==> src/rtl/cordic_engine.sv <==
// -----------------------------------------------------------------------------
// cordic_engine
//   Iterative CORDIC unit. One micro-rotation per clock.
//   Rotation mode rotates (x, y) by an integer-degree angle.
//   Vectoring mode returns magnitude, residual and angle of (x, y).
//
// Ports
//   i_clk     : clock, all state updates on its rising edge
//   i_rst_n   : asynchronous active-low reset
//   i_valid   : request valid (sampled only in IDLE)
//   o_ready   : high while idle and able to accept a request
//   i_mode    : 0 = rotation, 1 = vectoring
//   i_x, i_y  : signed input vector, VEC_WIDTH bits
//   i_angle   : signed rotation angle in degrees, ANG_WIDTH bits
//   o_valid   : result valid, held until i_ready
//   i_ready   : consumer accepts the result
//   o_x, o_y  : signed result vector, VEC_WIDTH bits
//   o_angle   : signed result angle in degrees, ANG_WIDTH bits
// -----------------------------------------------------------------------------
module cordic_engine #(
   parameter int VEC_WIDTH         = 7,
   parameter int ANG_WIDTH         = 9,
   parameter int VEC_PROCESS_WIDTH = 16,
   parameter int ANG_PROCESS_WIDTH = 16,
   parameter int ITERATIONS        = 12
) (
   input  logic                        i_clk,
   input  logic                        i_rst_n,
   input  logic                        i_valid,
   output logic                        o_ready,
   input  logic                        i_mode,
   input  logic signed [VEC_WIDTH-1:0] i_x,
   input  logic signed [VEC_WIDTH-1:0] i_y,
   input  logic signed [ANG_WIDTH-1:0] i_angle,
   output logic                        o_valid,
   input  logic                        i_ready,
   output logic signed [VEC_WIDTH-1:0] o_x,
   output logic signed [VEC_WIDTH-1:0] o_y,
   output logic signed [ANG_WIDTH-1:0] o_angle
);

   localparam int VPW         = VEC_PROCESS_WIDTH;
   localparam int APW         = ANG_PROCESS_WIDTH;
   localparam int GUARD_SHIFT = VPW - VEC_WIDTH - 1;   // one guard bit above the input MSB
   localparam int ANG_FRAC    = APW - ANG_WIDTH;       // fractional degree bits
   localparam int CNT_W       = 4;                     // covers up to 15 iterations
   localparam int INV_K_FRAC  = 16;
   localparam int PROD_W      = VPW + INV_K_FRAC + 1;
   localparam logic [16:0] INV_K = 17'd39797;          // round(0.607253 * 2^16)
   localparam int VEC_MAX     = (1 << (VEC_WIDTH - 1)) - 1;
   localparam int VEC_MIN     = -(1 << (VEC_WIDTH - 1));
   // The atan source table holds 16 fractional bits; reduce it to ANG_FRAC bits.
   localparam int          ATAN_SH   = (ANG_FRAC >= 16) ? 0 : 16 - ANG_FRAC;
   localparam logic [31:0] ATAN_HALF = (32'd1 << ATAN_SH) >> 1;

   typedef enum logic [1:0] {IDLE, ITER, DONE} state_t;

   // atan(2^-i) in degrees, 16 fractional bits
   function automatic logic [31:0] atan_q16(input int idx);
      case (idx)
         0:       return 32'd2949120;
         1:       return 32'd1740967;
         2:       return 32'd919879;
         3:       return 32'd466945;
         4:       return 32'd234379;
         5:       return 32'd117304;
         6:       return 32'd58666;
         7:       return 32'd29335;
         8:       return 32'd14668;
         9:       return 32'd7334;
         10:      return 32'd3667;
         11:      return 32'd1833;
         12:      return 32'd917;
         13:      return 32'd458;
         14:      return 32'd229;
         default: return 32'd0;
      endcase
   endfunction

   // Multiply by 1/K as a sum of shifted copies of the operand, rounded.
   function automatic logic signed [VPW-1:0] prescale(input logic signed [VPW-1:0] v);
      logic signed [PROD_W-1:0] ext;
      logic signed [PROD_W-1:0] acc;
      ext = {{(PROD_W - VPW){v[VPW-1]}}, v};
      acc = '0;
      for (int b = 0; b < 17; b++) begin
         if (INV_K[b]) acc = acc + (ext <<< b);
      end
      acc = acc + (PROD_W'(1) <<< (INV_K_FRAC - 1));
      return acc[INV_K_FRAC +: VPW];
   endfunction

   // Drop the guard/fraction bits with half-LSB rounding and saturate.
   function automatic logic signed [VEC_WIDTH-1:0] scale_vec(input logic signed [VPW-1:0] v);
      int t;
      t = (int'(v) + (1 << (GUARD_SHIFT - 1))) >>> GUARD_SHIFT;
      if (t > VEC_MAX)      t = VEC_MAX;
      else if (t < VEC_MIN) t = VEC_MIN;
      return VEC_WIDTH'(t);
   endfunction

   function automatic logic signed [VEC_WIDTH-1:0] neg_sat(input logic signed [VEC_WIDTH-1:0] v);
      int t;
      t = -int'(v);
      if (t > VEC_MAX) t = VEC_MAX;
      return VEC_WIDTH'(t);
   endfunction

   // Round half up, then wrap into (-180, 180].
   function automatic logic signed [ANG_WIDTH-1:0] round_ang(input logic signed [APW-1:0] z);
      int t;
      t = (int'(z) + (1 << (ANG_FRAC - 1))) >>> ANG_FRAC;
      if (t > 180)        t = t - 360;
      else if (t <= -180) t = t + 360;
      return ANG_WIDTH'(t);
   endfunction

   // ---------------------------------------------------------------- atan table
   logic [APW-1:0] atan_tab [ITERATIONS];

   genvar gi;
   generate
      for (gi = 0; gi < ITERATIONS; gi++) begin : g_atan
         localparam logic [31:0] ATAN_RAW = atan_q16(gi);
         localparam logic [31:0] ATAN_RND = (ATAN_RAW + ATAN_HALF) >> ATAN_SH;
         assign atan_tab[gi] = ATAN_RND[APW-1:0];
      end
   endgenerate

   // ---------------------------------------------------------------- registers
   state_t                       state_reg;
   logic [CNT_W-1:0]             iter_cnt_reg;
   logic signed [VPW-1:0]        x_reg, y_reg;
   logic signed [APW-1:0]        z_reg;
   logic                         mode_reg, flip_reg, zero_reg;
   logic signed [ANG_WIDTH-1:0]  ang_echo_reg;
   logic                         o_ready_reg, o_valid_reg;
   logic signed [VEC_WIDTH-1:0]  o_x_reg, o_y_reg;
   logic signed [ANG_WIDTH-1:0]  o_angle_reg;

   // ---------------------------------------------------------------- capture
   logic signed [VPW-1:0]        x_cap_next, y_cap_next;
   logic signed [APW-1:0]        z_cap_next;
   logic                         flip_cap_next, zero_cap_next;
   logic signed [ANG_WIDTH-1:0]  ang_echo_next;

   always_comb begin
      int                    ang_clamp;
      int                    ang_fold;
      int                    acc_init;
      logic signed [VPW-1:0] x_ext, y_ext, x_fold, y_fold;

      ang_clamp = int'(i_angle);
      if (ang_clamp > 180)       ang_clamp = 180;
      else if (ang_clamp < -180) ang_clamp = -180;

      // Bring the rotation into [-90, 90]; the half-turn is restored by negating the result.
      flip_cap_next = 1'b0;
      ang_fold      = ang_clamp;
      if (ang_clamp > 90) begin
         ang_fold      = ang_clamp - 180;
         flip_cap_next = 1'b1;
      end else if (ang_clamp < -90) begin
         ang_fold      = ang_clamp + 180;
         flip_cap_next = 1'b1;
      end

      x_ext = {{(VPW - VEC_WIDTH){i_x[VEC_WIDTH-1]}}, i_x};
      y_ext = {{(VPW - VEC_WIDTH){i_y[VEC_WIDTH-1]}}, i_y};
      x_ext = x_ext <<< GUARD_SHIFT;
      y_ext = y_ext <<< GUARD_SHIFT;

      x_fold        = x_ext;
      y_fold        = y_ext;
      zero_cap_next = 1'b0;
      if (i_mode) begin
         // Vectoring only converges for x >= 0: reflect through the origin
         // and pre-load the half-turn with the sign of the original y.
         zero_cap_next = (i_x == '0) && (i_y == '0);
         acc_init      = 0;
         if (x_ext < 0) begin
            x_fold   = -x_ext;
            y_fold   = -y_ext;
            acc_init = (i_y >= 0) ? 180 : -180;
         end
      end else begin
         acc_init = ang_fold;
      end

      x_cap_next    = prescale(x_fold);
      y_cap_next    = prescale(y_fold);
      z_cap_next    = APW'(acc_init * (1 << ANG_FRAC));
      ang_echo_next = ANG_WIDTH'(ang_clamp);
   end

   // ---------------------------------------------------------------- micro-rotation
   logic signed [VPW-1:0] x_next, y_next;
   logic signed [APW-1:0] z_next;

   always_comb begin
      logic signed [VPW-1:0] x_sh, y_sh;
      logic signed [APW-1:0] atan_cur;
      x_sh     = x_reg >>> iter_cnt_reg;
      y_sh     = y_reg >>> iter_cnt_reg;
      atan_cur = $signed(atan_tab[iter_cnt_reg]);
      // Both modes share the same two step directions; only the decision differs.
      if (mode_reg ? !y_reg[VPW-1] : z_reg[APW-1]) begin
         x_next = x_reg + y_sh;
         y_next = y_reg - x_sh;
         z_next = z_reg + atan_cur;
      end else begin
         x_next = x_reg - y_sh;
         y_next = y_reg + x_sh;
         z_next = z_reg - atan_cur;
      end
   end

   // ---------------------------------------------------------------- result formatting
   logic signed [VEC_WIDTH-1:0] res_x_next, res_y_next;
   logic signed [ANG_WIDTH-1:0] res_ang_next;

   always_comb begin
      logic signed [VEC_WIDTH-1:0] sx, sy;
      sx           = scale_vec(x_next);
      sy           = scale_vec(y_next);
      res_x_next   = sx;
      res_y_next   = sy;
      res_ang_next = ang_echo_reg;
      if (zero_reg) begin
         res_x_next   = '0;
         res_y_next   = '0;
         res_ang_next = '0;
      end else if (mode_reg) begin
         res_ang_next = round_ang(z_next);
      end else if (flip_reg) begin
         res_x_next = neg_sat(sx);
         res_y_next = neg_sat(sy);
      end
   end

   // ---------------------------------------------------------------- FSM + datapath
   always_ff @(posedge i_clk or negedge i_rst_n) begin
      if (!i_rst_n) begin
         state_reg    <= IDLE;
         iter_cnt_reg <= '0;
         x_reg        <= '0;
         y_reg        <= '0;
         z_reg        <= '0;
         mode_reg     <= 1'b0;
         flip_reg     <= 1'b0;
         zero_reg     <= 1'b0;
         ang_echo_reg <= '0;
         o_ready_reg  <= 1'b1;
         o_valid_reg  <= 1'b0;
         o_x_reg      <= '0;
         o_y_reg      <= '0;
         o_angle_reg  <= '0;
      end else begin
         case (state_reg)
            IDLE: begin
               if (i_valid) begin
                  x_reg        <= x_cap_next;
                  y_reg        <= y_cap_next;
                  z_reg        <= z_cap_next;
                  mode_reg     <= i_mode;
                  flip_reg     <= flip_cap_next & ~i_mode;
                  zero_reg     <= zero_cap_next;
                  ang_echo_reg <= ang_echo_next;
                  iter_cnt_reg <= '0;
                  o_ready_reg  <= 1'b0;
                  state_reg    <= ITER;
               end
            end
            ITER: begin
               x_reg        <= x_next;
               y_reg        <= y_next;
               z_reg        <= z_next;
               iter_cnt_reg <= iter_cnt_reg + 1'b1;
               if (iter_cnt_reg == CNT_W'(ITERATIONS - 1)) begin
                  // The final step's values are formatted straight into the output registers.
                  o_x_reg     <= res_x_next;
                  o_y_reg     <= res_y_next;
                  o_angle_reg <= res_ang_next;
                  o_valid_reg <= 1'b1;
                  state_reg   <= DONE;
               end
            end
            DONE: begin
               if (i_ready) begin
                  o_valid_reg <= 1'b0;
                  o_ready_reg <= 1'b1;
                  state_reg   <= IDLE;
               end
            end
            default: begin
               state_reg   <= IDLE;
               o_valid_reg <= 1'b0;
               o_ready_reg <= 1'b1;
            end
         endcase
      end
   end

   assign o_ready = o_ready_reg;
   assign o_valid = o_valid_reg;
   assign o_x     = o_x_reg;
   assign o_y     = o_y_reg;
   assign o_angle = o_angle_reg;

endmodule

==> config.mk <==
export PLATFORM = ihp-sg13g2
export DESIGN_NAME = cordic_engine
export DESIGN_NICKNAME = d
export VERILOG_FILES = /design/src/rtl/cordic_engine.sv
export SDC_FILE = /design/constraint.sdc
export NUM_CORES = 1
export LEC_CHECK = 0
export BUFFER_PORTS_ARGS = -buffer_cell sg13g2_buf_4
export CAP_MARGIN = 20
export CORE_ASPECT_RATIO = 1.75
export CORE_MARGIN = 20
export CORE_UTILIZATION = 45
export DETAILED_ROUTE_END_ITERATION = 10
export GPL_TIMING_DRIVEN = 0
export PLACE_DENSITY = 0.67
export SLEW_MARGIN = 20
export SYNTH_ARGS = -nofsm -noshare
export SYNTH_HDL_FRONTEND = slang
export SYNTH_SLANG_ARGS = --single-unit
==> constraint.sdc <==
create_clock -name i_clk -period 7.3 [get_ports i_clk]
set_input_delay 0.365 -clock i_clk [delete_from_list [all_inputs] [get_ports i_clk]]
set_output_delay 0.365 -clock i_clk [all_outputs]
set_load 0.1 [all_outputs]
==> metrics.md, run 1 <==
| Metric | Value |
|---|---|
| RSZ-0062 raised after global routing | `no` |
| Top-level I/O count | `53` |
| Crit end category | `register` |
| Initial antenna violation count | `1` |
| GP Congestion | `~0.68` |
| P&R area growth vs syn | `7.20%` |
| # resized after CTS | `0` |
| Clock Tree Buf Depth | `2` |
| # hold bufs at CTS | `0` |
| Status | `complete, but fails checks` |
| Total Routing Usage GR | `14.2%` |
| Period utilization | `77.9%` |
| Gr ovfl total | `0` |
| ANT cells | `0` |
| Clock skew | `approximately 0.021 ns` |
| CTS buffer count | `17` |
| Share of layout cells above drive strength 1 | `a little under 8%` |
| Core area | `82,200 µm²` |
| 1st-pass router iterations | `5` |
| Worst EP arrival | `5.78 ns` |
| Chip height | `421 µm` |
| Metal2 Resource Use GR | `around two fifths` |
| GR peak layer | `Metal2` |
| Required time worst endpoint | `between 7 and 8 ns` |
| Worst hold path type | `reg2reg` |
| Number of vias per cell | `7.37` |
| Largest area contributor in the netlist | `dfrbpq_1` |
| Worst-margin pin slew | `0.525 ns` |
| Drt initial violations | `2,687` |
| CP max-delay cell | `nor4_2` |
| Post-Place Worst Slack | `about 1.6 ns` |
| DR vias | `~26,000` |
| Critical Path Source Type | `register` |
| F_max | `about 180 MHz` |
| Crit-path max FO | `8` |
| Rel. slew slack | `79.1%` |
| Failing checks | `fanout limit` |
| H-tree Lvls | `4` |
| Routed Antenna Nets | `0` |
| Starting density of the core | `45.4%` |
| Min-delay src | `ang_echo_reg[4]$_DFFE_PN0P_` |
| First-pass GRT wire length | `171 mm` |
| Critical path class | `reg2reg` |
| Yosys reg bits | `91` |
| Synth Area per Inst | `11.6 µm²` |
| Synth unique cells | `39` |
| WL Metal4 | `26.0 mm` |
| Sequential share of the synthesized area | `between 10% and 20%` |
| Reg2Reg Depth | `31` |
| Drt drc | `0` |
| Critical Path Start | `mode_reg$_DFFE_PN0P_` |
| FF/Latch Area | `4460 µm²` |
| Clock-pin slew on the worst setup and hold paths | `about 0.030 ns` |
| Die footprint | `between 100,000 and 150,000 µm²` |
| Final Hold Vio Count | `0` |
| Core Rows | `100` |
| Synth top area cells | `dfrbpq_1 (12%), o21ai_1 (8.6%), xnor2_1 (8.4%), nand2_1 (5.7%), a21oi_1 (5.7%)` |
| PortBufs | `33` |
| Final setup margin | `1.61 ns` |
| Final slew viol count | `0` |
| Sink Count | `just over 90` |
| CTS tree | `built` |
| Vias in the first global route | `22,300` |
| Most frequent CP cell | `buf_1` |
| DR WL Metal3 | `36.7 mm` |
| Drt wl/cell | `34.3 µm` |
| WL Metal2 | `roughly 57 mm` |
| Yosys warning count | `1` |
| Placed wire-length estimate | `102 mm` |
| Clk root buf | `buf_16` |
| Area of the multi-input gates | `27,800 µm²` |
| Fillers | `5,306` |
| Mapped Nets | `3,256` |
| Yosys top cell area share | `between 10% and 20%` |
| Post-synthesis cell area | `approximately 37,000 µm²` |
| Worst reg2reg path startpoint | `mode_reg$_DFFE_PN0P_` |
| Die width | `258 µm` |
| Max-cap violations | `0` |
| # setup viols final | `0` |
| Max-fanout violation count | `1` |
| GRT Metal4 Usage | `6.45%` |
| Fraction of Metal3 tracks used by global routing | `15.0%` |
| Number of tapcells | `0` |
| Crit-path max cell delay | `0.30 ns` |
| Crit path time final | `5.69 ns` |
| Worst-skew pair later-pin latency | `~0.24 ns` |
| Pin count of the biggest net entering global routing | `17` |
| R2R Path End | `o_x[4]$_DFFE_PN0P_` |
| TNS Setup | `0 ns` |
| Post-CTS Setup Inserts | `0` |
| Total wire length | `about 120 mm` |
| CP endpoint | `o_x[4]$_DFFE_PN0P_` |
| Worst hold slack | `0.284 ns` |
| Flop2flop setup slack | `1.61 ns` |
| Nets@finish | `3,502` |
| Mapped Cells | `3,228` |
synth_stat cells:
master / count
mux2_2: 1
buf_16: 5
or4_1: 21
or3_1: 31
and3_1: 29
nor2_1: 269
inv_1: 110
buf_8: 19
nand2b_1: 55
a221oi_1: 82
buf_4: 48
nor2_2: 3
inv_2: 2
nand3_1: 132
mux4_1: 44
nand2_2: 2
buf_2: 114
xnor2_1: 215
a21o_1: 91
or3_2: 1
nand3b_1: 19
nor4_2: 9
nor3_1: 103
and2_1: 92
xor2_1: 65
a21oi_1: 233
buf_1: 283
nor4_1: 48
nor2b_1: 37
a22oi_1: 93
or2_1: 52
mux2_1: 105
o21ai_1: 353
nand2_1: 293
dfrbpq_1: 91
nand4_1: 46
and4_1: 16
a21oi_2: 11
nor3_2: 5
critical path, delay by kind of cell, from the launching register on:
family,cells,cell delay (ns)
flip-flops,1,0.18
AO/OA/AOI/OAI,4,0.45
AND/OR/NAND/NOR,7,1.33
buffers and inverters,19,3.44
XOR/XNOR,1,0.14
through the flow:
| step | cells | util, % | instance area [µm²] |
|---|---|---|---|
| 6_report | 3477 | 48.6 | 40000 |
| 5_1_grt | 3477 | 48.6 | 40000 |
| 4_1_cts | 3477 | 48.6 | 40000 |
| 3_5_place_dp | 3455 | 47.7 | 39200 |
| 3_3_place_gp | 3261 | 46.0 | 37800 |
| 2_1_floorplan | 3228 | - | 37300 |
cell families after synthesis:
logic type      share of synthesized area [%]
simple gates                             30.2
buf+inv                                  13.6
xor+xnor                                 10.9
flops                                    12.0
compound gates                           23.7
mux                                      9.66
area by class of cell:
cell class,instances,area share [%]
plain buffers,469,11.2
clock inverters,5,0.0681
multi-input cells,2556,69.4
inverters,112,1.53
clock buffers,17,1.93
flip-flops and latches,91,11.2
repair buffers,227,4.72
routing by layer:
layer / vias to the layer above / part of all wire, %
Metal1: 11800 / -
Metal2: 11700 / 47
Metal3: 2050 / 31
Metal4: 48 / 22
Metal5: - / 0.15
worst min path at each step:
stage               slack (ns)                           to  cells past startpoint
finish                    0.28  ang_echo_reg[4]$_DFFE_PN0P_                      2
detailed placement        0.27  ang_echo_reg[4]$_DFFE_PN0P_                      2
global route              0.23  ang_echo_reg[8]$_DFFE_PN0P_                      3
global placement          0.27  ang_echo_reg[4]$_DFFE_PN0P_                      2
floorplan                 0.26  ang_echo_reg[4]$_DFFE_PN0P_                      2
CTS                       0.23  ang_echo_reg[8]$_DFFE_PN0P_                      3
cell usage in the layout (no fill, tap or decap), types with 22 or more instances in the layout:
master,n
a21o_1,91
a21oi_1,233
a221oi_1,82
a22oi_1,93
and2_1,92
and3_1,29
buf_1,477
buf_16,22
buf_2,114
buf_4,81
dfrbpq_1,91
inv_1,115
mux2_1,105
mux4_1,44
nand2_1,293
nand2b_1,55
nand3_1,132
nand4_1,46
nor2_1,269
nor2b_1,37
nor3_1,103
nor4_1,48
o21ai_1,353
or2_1,52
or3_1,31
xnor2_1,215
xor2_1,65
Power of run 1 is not shown: default switching activity piles up to over one toggle a cycle in this logic, so the estimate is an artifact.
==> inputs of run 2 (changes only) <==
PLACE_DENSITY = 0.69   (was 0.67)
clock period = 4.6 ns   (was 7.3 ns; I/O delays follow)
==> metrics.md, run 2 (synthesis gave the netlist of run 1 again) <==
| Metric | Value |
|---|---|
| Clk root buf | `buf_16` |
| Core Rows | `100` |
| Drt drc | `0` |
| RSZ-0062 raised after global routing | `no` |
| Nets@finish | `roughly 3,500` |
| Core area | `82,200 µm²` |
| Clock skew | `0.0118 ns` |
| F_max | `224 MHz` |
| Period utilization | `between 90% and 100%` |
| P&R area growth vs syn | `7.95%` |
| GP Congestion | `approximately 0.61` |
| Worst hold path type | `in2reg` |
| Die width | `258 µm` |
| Most frequent cells in the layout | `buf_1 (439), o21ai_1 (353), nand2_1 (292), nor2_1 (269), a21oi_1 (230)` |
| Final Hold Vio Count | `0` |
| Failing checks | `fanout limit` |
| Die footprint | `108,000 µm²` |
| Clock Tree Buf Depth | `2` |
| Crit path time final | `4.46 ns` |
| Worst-margin pin slew | `0.421 ns` |
| CTS buffer count | `17` |
| Required time worst endpoint | `4.69 ns` |
| Routed Antenna Nets | `0` |
| Cell Count, Final, Fillers Out | `3,484` |
| Rel. slew slack | `83.2%` |
| Max-cap violations | `0` |
| Worst EP arrival | `4.54 ns` |
| Starting density of the core | `a little under half` |
| CTS tree | `built` |
| Initial antenna violation count | `0` |
| Final instance area | `~40,000 µm²` |
| Drt wl/cell | `34.2 µm` |
| ANT cells | `0` |
| Status | `complete, but fails checks` |
| # setup viols final | `0` |
| Flop2flop setup slack | `0.14 ns` |
| DP Cell Count | `3,454` |
| Crit end category | `register` |
| CP max-delay cell | `a221oi_1` |
| DP Area | `between 30,000 and 40,000 µm²` |
| Number of vias per cell | `between 7 and 8` |
| Critical Path Source Type | `register` |
| Number of tapcells | `0` |
| Share of layout cells above drive strength 1 | `9.24%` |
| Max-fanout violation count | `1` |
| PortBufs | `33` |
| Chip height | `421 µm` |
| Worst-skew pair later-pin latency | `0.23 ns` |
| Pin count of the biggest net entering global routing | `17` |
| 1st-pass router iterations | `7` |
| Critical path class | `reg2reg` |
| Gr ovfl total | `0` |
| Drt initial violations | `2,630` |
| Vias in the first global route | `about 22,000` |
| Most common cell after layout, fill and taps aside | `buf_1` |
| Crit-path max cell delay | `0.28 ns` |
| Sink Count | `91` |
| Crit-path max FO | `8` |
| Clock-pin slew on the worst setup and hold paths | `0.03 ns` |
| Fillers | `around 5,200` |
| DR vias | `25,700` |
| Final slew viol count | `0` |
| First-pass GRT wire length | `roughly 170 mm` |
| Placed wire-length estimate | `102 mm` |
| TNS Setup | `0 ns` |
| Top-level I/O count | `53` |
| # hold bufs at CTS | `0` |
| Total wire length | `119 mm` |
| H-tree Lvls | `4` |
| Total Routing Usage GR | `14.1%` |
-- run 2: cell count changes in the layout (fill, tap and decap cells not counted), sizes merged --
| cell | before | now |
|---|---|---|
| buf | 713 | 720 |
-- run 2: what timing repair did --
action	in CTS	in global routing
pin swaps	4	8
gates resized for setup	25	42
setup buffers	4	4
setup endpoints to repair	28	20
cloned	0	0
-- run 2: final timing paths --
check,start,end,cells past startpoint
hold reg to reg,ang_echo_reg[6]$_DFFE_PN0P_,ang_echo_reg[6]$_DFFE_PN0P_,2
min in group asynchronous,i_rst_n,z_reg[12]$_DFFE_PN0P_,3
setup reg to reg,iter_cnt_reg[3]$_DFFE_PN0P_,o_x[4]$_DFFE_PN0P_,31
hold / removal,i_angle[8],ang_echo_reg[8]$_DFFE_PN0P_,3
max in group asynchronous,i_rst_n,x_reg[0]$_DFFE_PN0P_,5
setup / recovery,iter_cnt_reg[3]$_DFFE_PN0P_,o_x[4]$_DFFE_PN0P_,31
-- run 2: per-layer routing --
metal	vias to the layer above	track usage, %	share of wire (%)	wire length (µm)
Metal1	11800	-	-	-
Metal4	84	7.45	23	26900
Metal2	11700	37.3	47	55400
Metal3	2030	14.7	31	36600
Metal5	-	0	0.18	218
-- run 2: worst max-delay path: cells and delay by family (launching register included) --
kind	cells	cell delay (ns)
mux	1	0.19
flops	1	0.18
buf+inv	14	1.76
simple gates	8	1.29
compound gates	8	0.88
-- run 2: metrics by stage --
| step | setup WS, ns | utilization, % | hold slack (ns) |
|---|---|---|---|
| after detailed placement | -0.991 | 47.7 | 0.276 |
| after global routing | 0.00994 | 49.0 | 0.106 |
| final | 0.142 | 49.0 | 0.169 |
| after global placement | 0.595 | 46.0 | 0.271 |
| after floorplan | 1.13 | - | 0.260 |
| after CTS | 0.000977 | 48.8 | 0.114 |
-- run 2: layout make-up --
cell class | instances | area, µm² | area share, %
Sequential cell | 91 | 4460 | 11.1
Buffer | 469 | 4490 | 11.1
Clock inverter | 5 | 27.2 | 0.0676
Multi-Input combinational cell | 2556 | 27800 | 69.1
Inverter | 112 | 613 | 1.52
Clock buffer | 17 | 771 | 1.92
Timing Repair Buffer | 234 | 2090 | 5.20
Power of run 2 is left out for the same reason.
==> inputs of run 3 (changes only) <==
CORE_ASPECT_RATIO = default   (was 1.75)
==> metrics.md, run 3 (synthesis gave the netlist of run 1 again) <==
| Metric | Value |
|---|---|
| Max-fanout violation count | `1` |
| Min-delay src | `i_angle[0]` |
| Clock Tree Buf Depth | `2` |
| Required time worst endpoint | `about 4.7 ns` |
| Worst-margin pin slew | `0.535 ns` |
| Most frequent cells in the layout | `buf_1 (463), o21ai_1 (353), nand2_1 (291), nor2_1 (269), a21oi_1 (230)` |
| # setup viols final | `0` |
| R2R Path End | `o_x[5]$_DFFE_PN0P_` |
| Flop2flop setup slack | `roughly 0.22 ns` |
| Crit-path max FO | `8` |
| Crit path time final | `4.38 ns` |
| Final setup margin | `~0.22 ns` |
| Worst Path Buf+Inv | `14` |
| Core Rows | `75` |
| Util after Layout | `approximately half` |
| Total Routing Usage GR | `13.1%` |
| Worst hold path type | `in2reg` |
| Fillers | `5,096` |
| Drt drc | `0` |
| Top-level I/O count | `between 50 and 60` |
| Nets@finish | `3,538` |
| F_max | `229 MHz` |
| Critical path class | `reg2reg` |
| Number of tapcells | `0` |
| Routed Antenna Nets | `0` |
| Number of vias per cell | `7.03` |
| Worst reg2reg path startpoint | `iter_cnt_reg[3]$_DFFE_PN0P_` |
| Core area | `81,500 µm²` |
| Drt initial violations | `2,178` |
| Hold Path Depth | `3` |
| Pin count of the biggest net entering global routing | `17` |
| Reg2Reg Depth | `31` |
| Post-Place Worst Slack | `-1.10 ns` |
| Final instance area | `40,700 µm²` |
| DR vias | `24,700` |
| H-tree Lvls | `4` |
| Status | `complete, but fails checks` |
| 1st-pass router iterations | `5` |
| CP max-delay cell | `nand4_1` |
| Crit end category | `register` |
| Die width | `328 µm` |
| Placed wire-length estimate | `90.4 mm` |
| CTS buffer count | `17` |
| Vias in the first global route | `23,400` |
| PortBufs | `33` |
| CTS tree | `built` |
| Failing checks | `fanout limit` |
| Gr ovfl total | `0` |
| Chip height | `approximately 330 µm` |
| Worst-skew pair later-pin latency | `approximately 0.23 ns` |
| Sink Count | `91` |
| DP Area | `39,200 µm²` |
| WHS Endpoint | `z_reg[7]$_DFFE_PN0P_` |
| Final Hold Vio Count | `0` |
| Crit-path max cell delay | `0.28 ns` |
| Final slew viol count | `0` |
| Worst EP arrival | `4.48 ns` |
| Share of layout cells above drive strength 1 | `a little under a tenth` |
| Clock skew | `approximately 0.0071 ns` |
| Die footprint | `108,000 µm²` |
| Max-cap violations | `0` |
| Clock-pin slew on the worst setup and hold paths | `0.03 ns` |
| First-pass GRT wire length | `165 mm` |
| Most frequent CP cell | `buf_4` |
| Delay-heaviest family, CP | `buffers and inverters` |
| Most common cell after layout, fill and taps aside | `buf_1` |
| GP Congestion | `0.586` |
| Critical Path Source Type | `register` |
| Period utilization | `between 90% and 100%` |
| Clk root buf | `buf_16` |
| P&R area growth vs syn | `9.16%` |
| Starting density of the core | `45.8%` |
| ANT cells | `0` |
| Drt wl/cell | `31.4 µm` |
| Rel. slew slack | `78.7%` |
| Initial antenna violation count | `0` |
| Total wire length | `between 100 and 150 mm` |
==> run 3: cell count changes in the layout (fill, tap and decap cells not counted), sizes merged <==
| cell | delta |
|---|---|
| buf | +29 |
==> run 3: per-layer routing <==
| layer | up-vias | routed length, µm | global-route usage, % |
|---|---|---|---|
| Metal1 | 11800 | - | - |
| Metal2 | 11400 | 47800 | 29.8 |
| Metal3 | 1385 | 49500 | 21.2 |
| Metal4 | 73 | 12100 | 2.19 |
| Metal5 | - | 823 | 0.178 |
==> run 3: final cells by class <==
class / instances / area [µm²] / area share [%]
repair buffers: 265 / 2550 / 6.25
flip-flops and latches: 91 / 4460 / 11.0
multi-input cells: 2556 / 27800 / 68.3
clock inverters: 5 / 27.2 / 0.0669
plain buffers: 467 / 4470 / 11.0
inverters: 112 / 615 / 1.51
clock buffers: 17 / 771 / 1.89
==> run 3: worst max-delay path by stage <==
stage	start	to	slack, ns	depth (start not counted)
6_report	iter_cnt_reg[3]$_DFFE_PN0P_	o_x[5]$_DFFE_PN0P_	0.22	31
3_3_place_gp	iter_cnt_reg[0]$_DFFE_PN0P_	o_x[2]$_DFFE_PN0P_	0.17	27
3_5_place_dp	iter_cnt_reg[0]$_DFFE_PN0P_	o_x[4]$_DFFE_PN0P_	-1.10	31
4_1_cts	iter_cnt_reg[2]$_DFFE_PN0P_	o_x[2]$_DFFE_PN0P_	0.007	29
5_1_grt	iter_cnt_reg[3]$_DFFE_PN0P_	o_x[5]$_DFFE_PN0P_	-0.04	31
2_1_floorplan	iter_cnt_reg[0]$_DFFE_PN0P_	o_y[4]$_DFFE_PN0P_	1.13	26
==> run 3: timing repair <==
action | 4_1_cts | 5_1_grt
resized for setup | 50 | 56
setup endpoints to repair | 28 | 17
pin swaps | 11 | 16
setup buffers | 13 | 26
hold buffers | 0 | 0
==> run 3: metrics by stage <==
stage	setup TNS [ns]	std cells	hold slack, ns
global placement	0	3261	0.279
CTS	0	3489	0.150
global route	-0.104	3513	0.154
finish	0	3513	0.181
detailed placement	-14.24	3454	0.282
floorplan	0	3228	0.260
==> run 3: worst register-to-register path, delay by kind of cell, from the launching register on <==
| family | cells | stage delay, ns |
|---|---|---|
| AO/OA/AOI/OAI | 7 | 1.13 |
| buffers and inverters | 14 | 1.62 |
| flip-flops | 1 | 0.19 |
| AND/OR/NAND/NOR | 10 | 1.31 |
Power of run 3 is left out for the same reason.
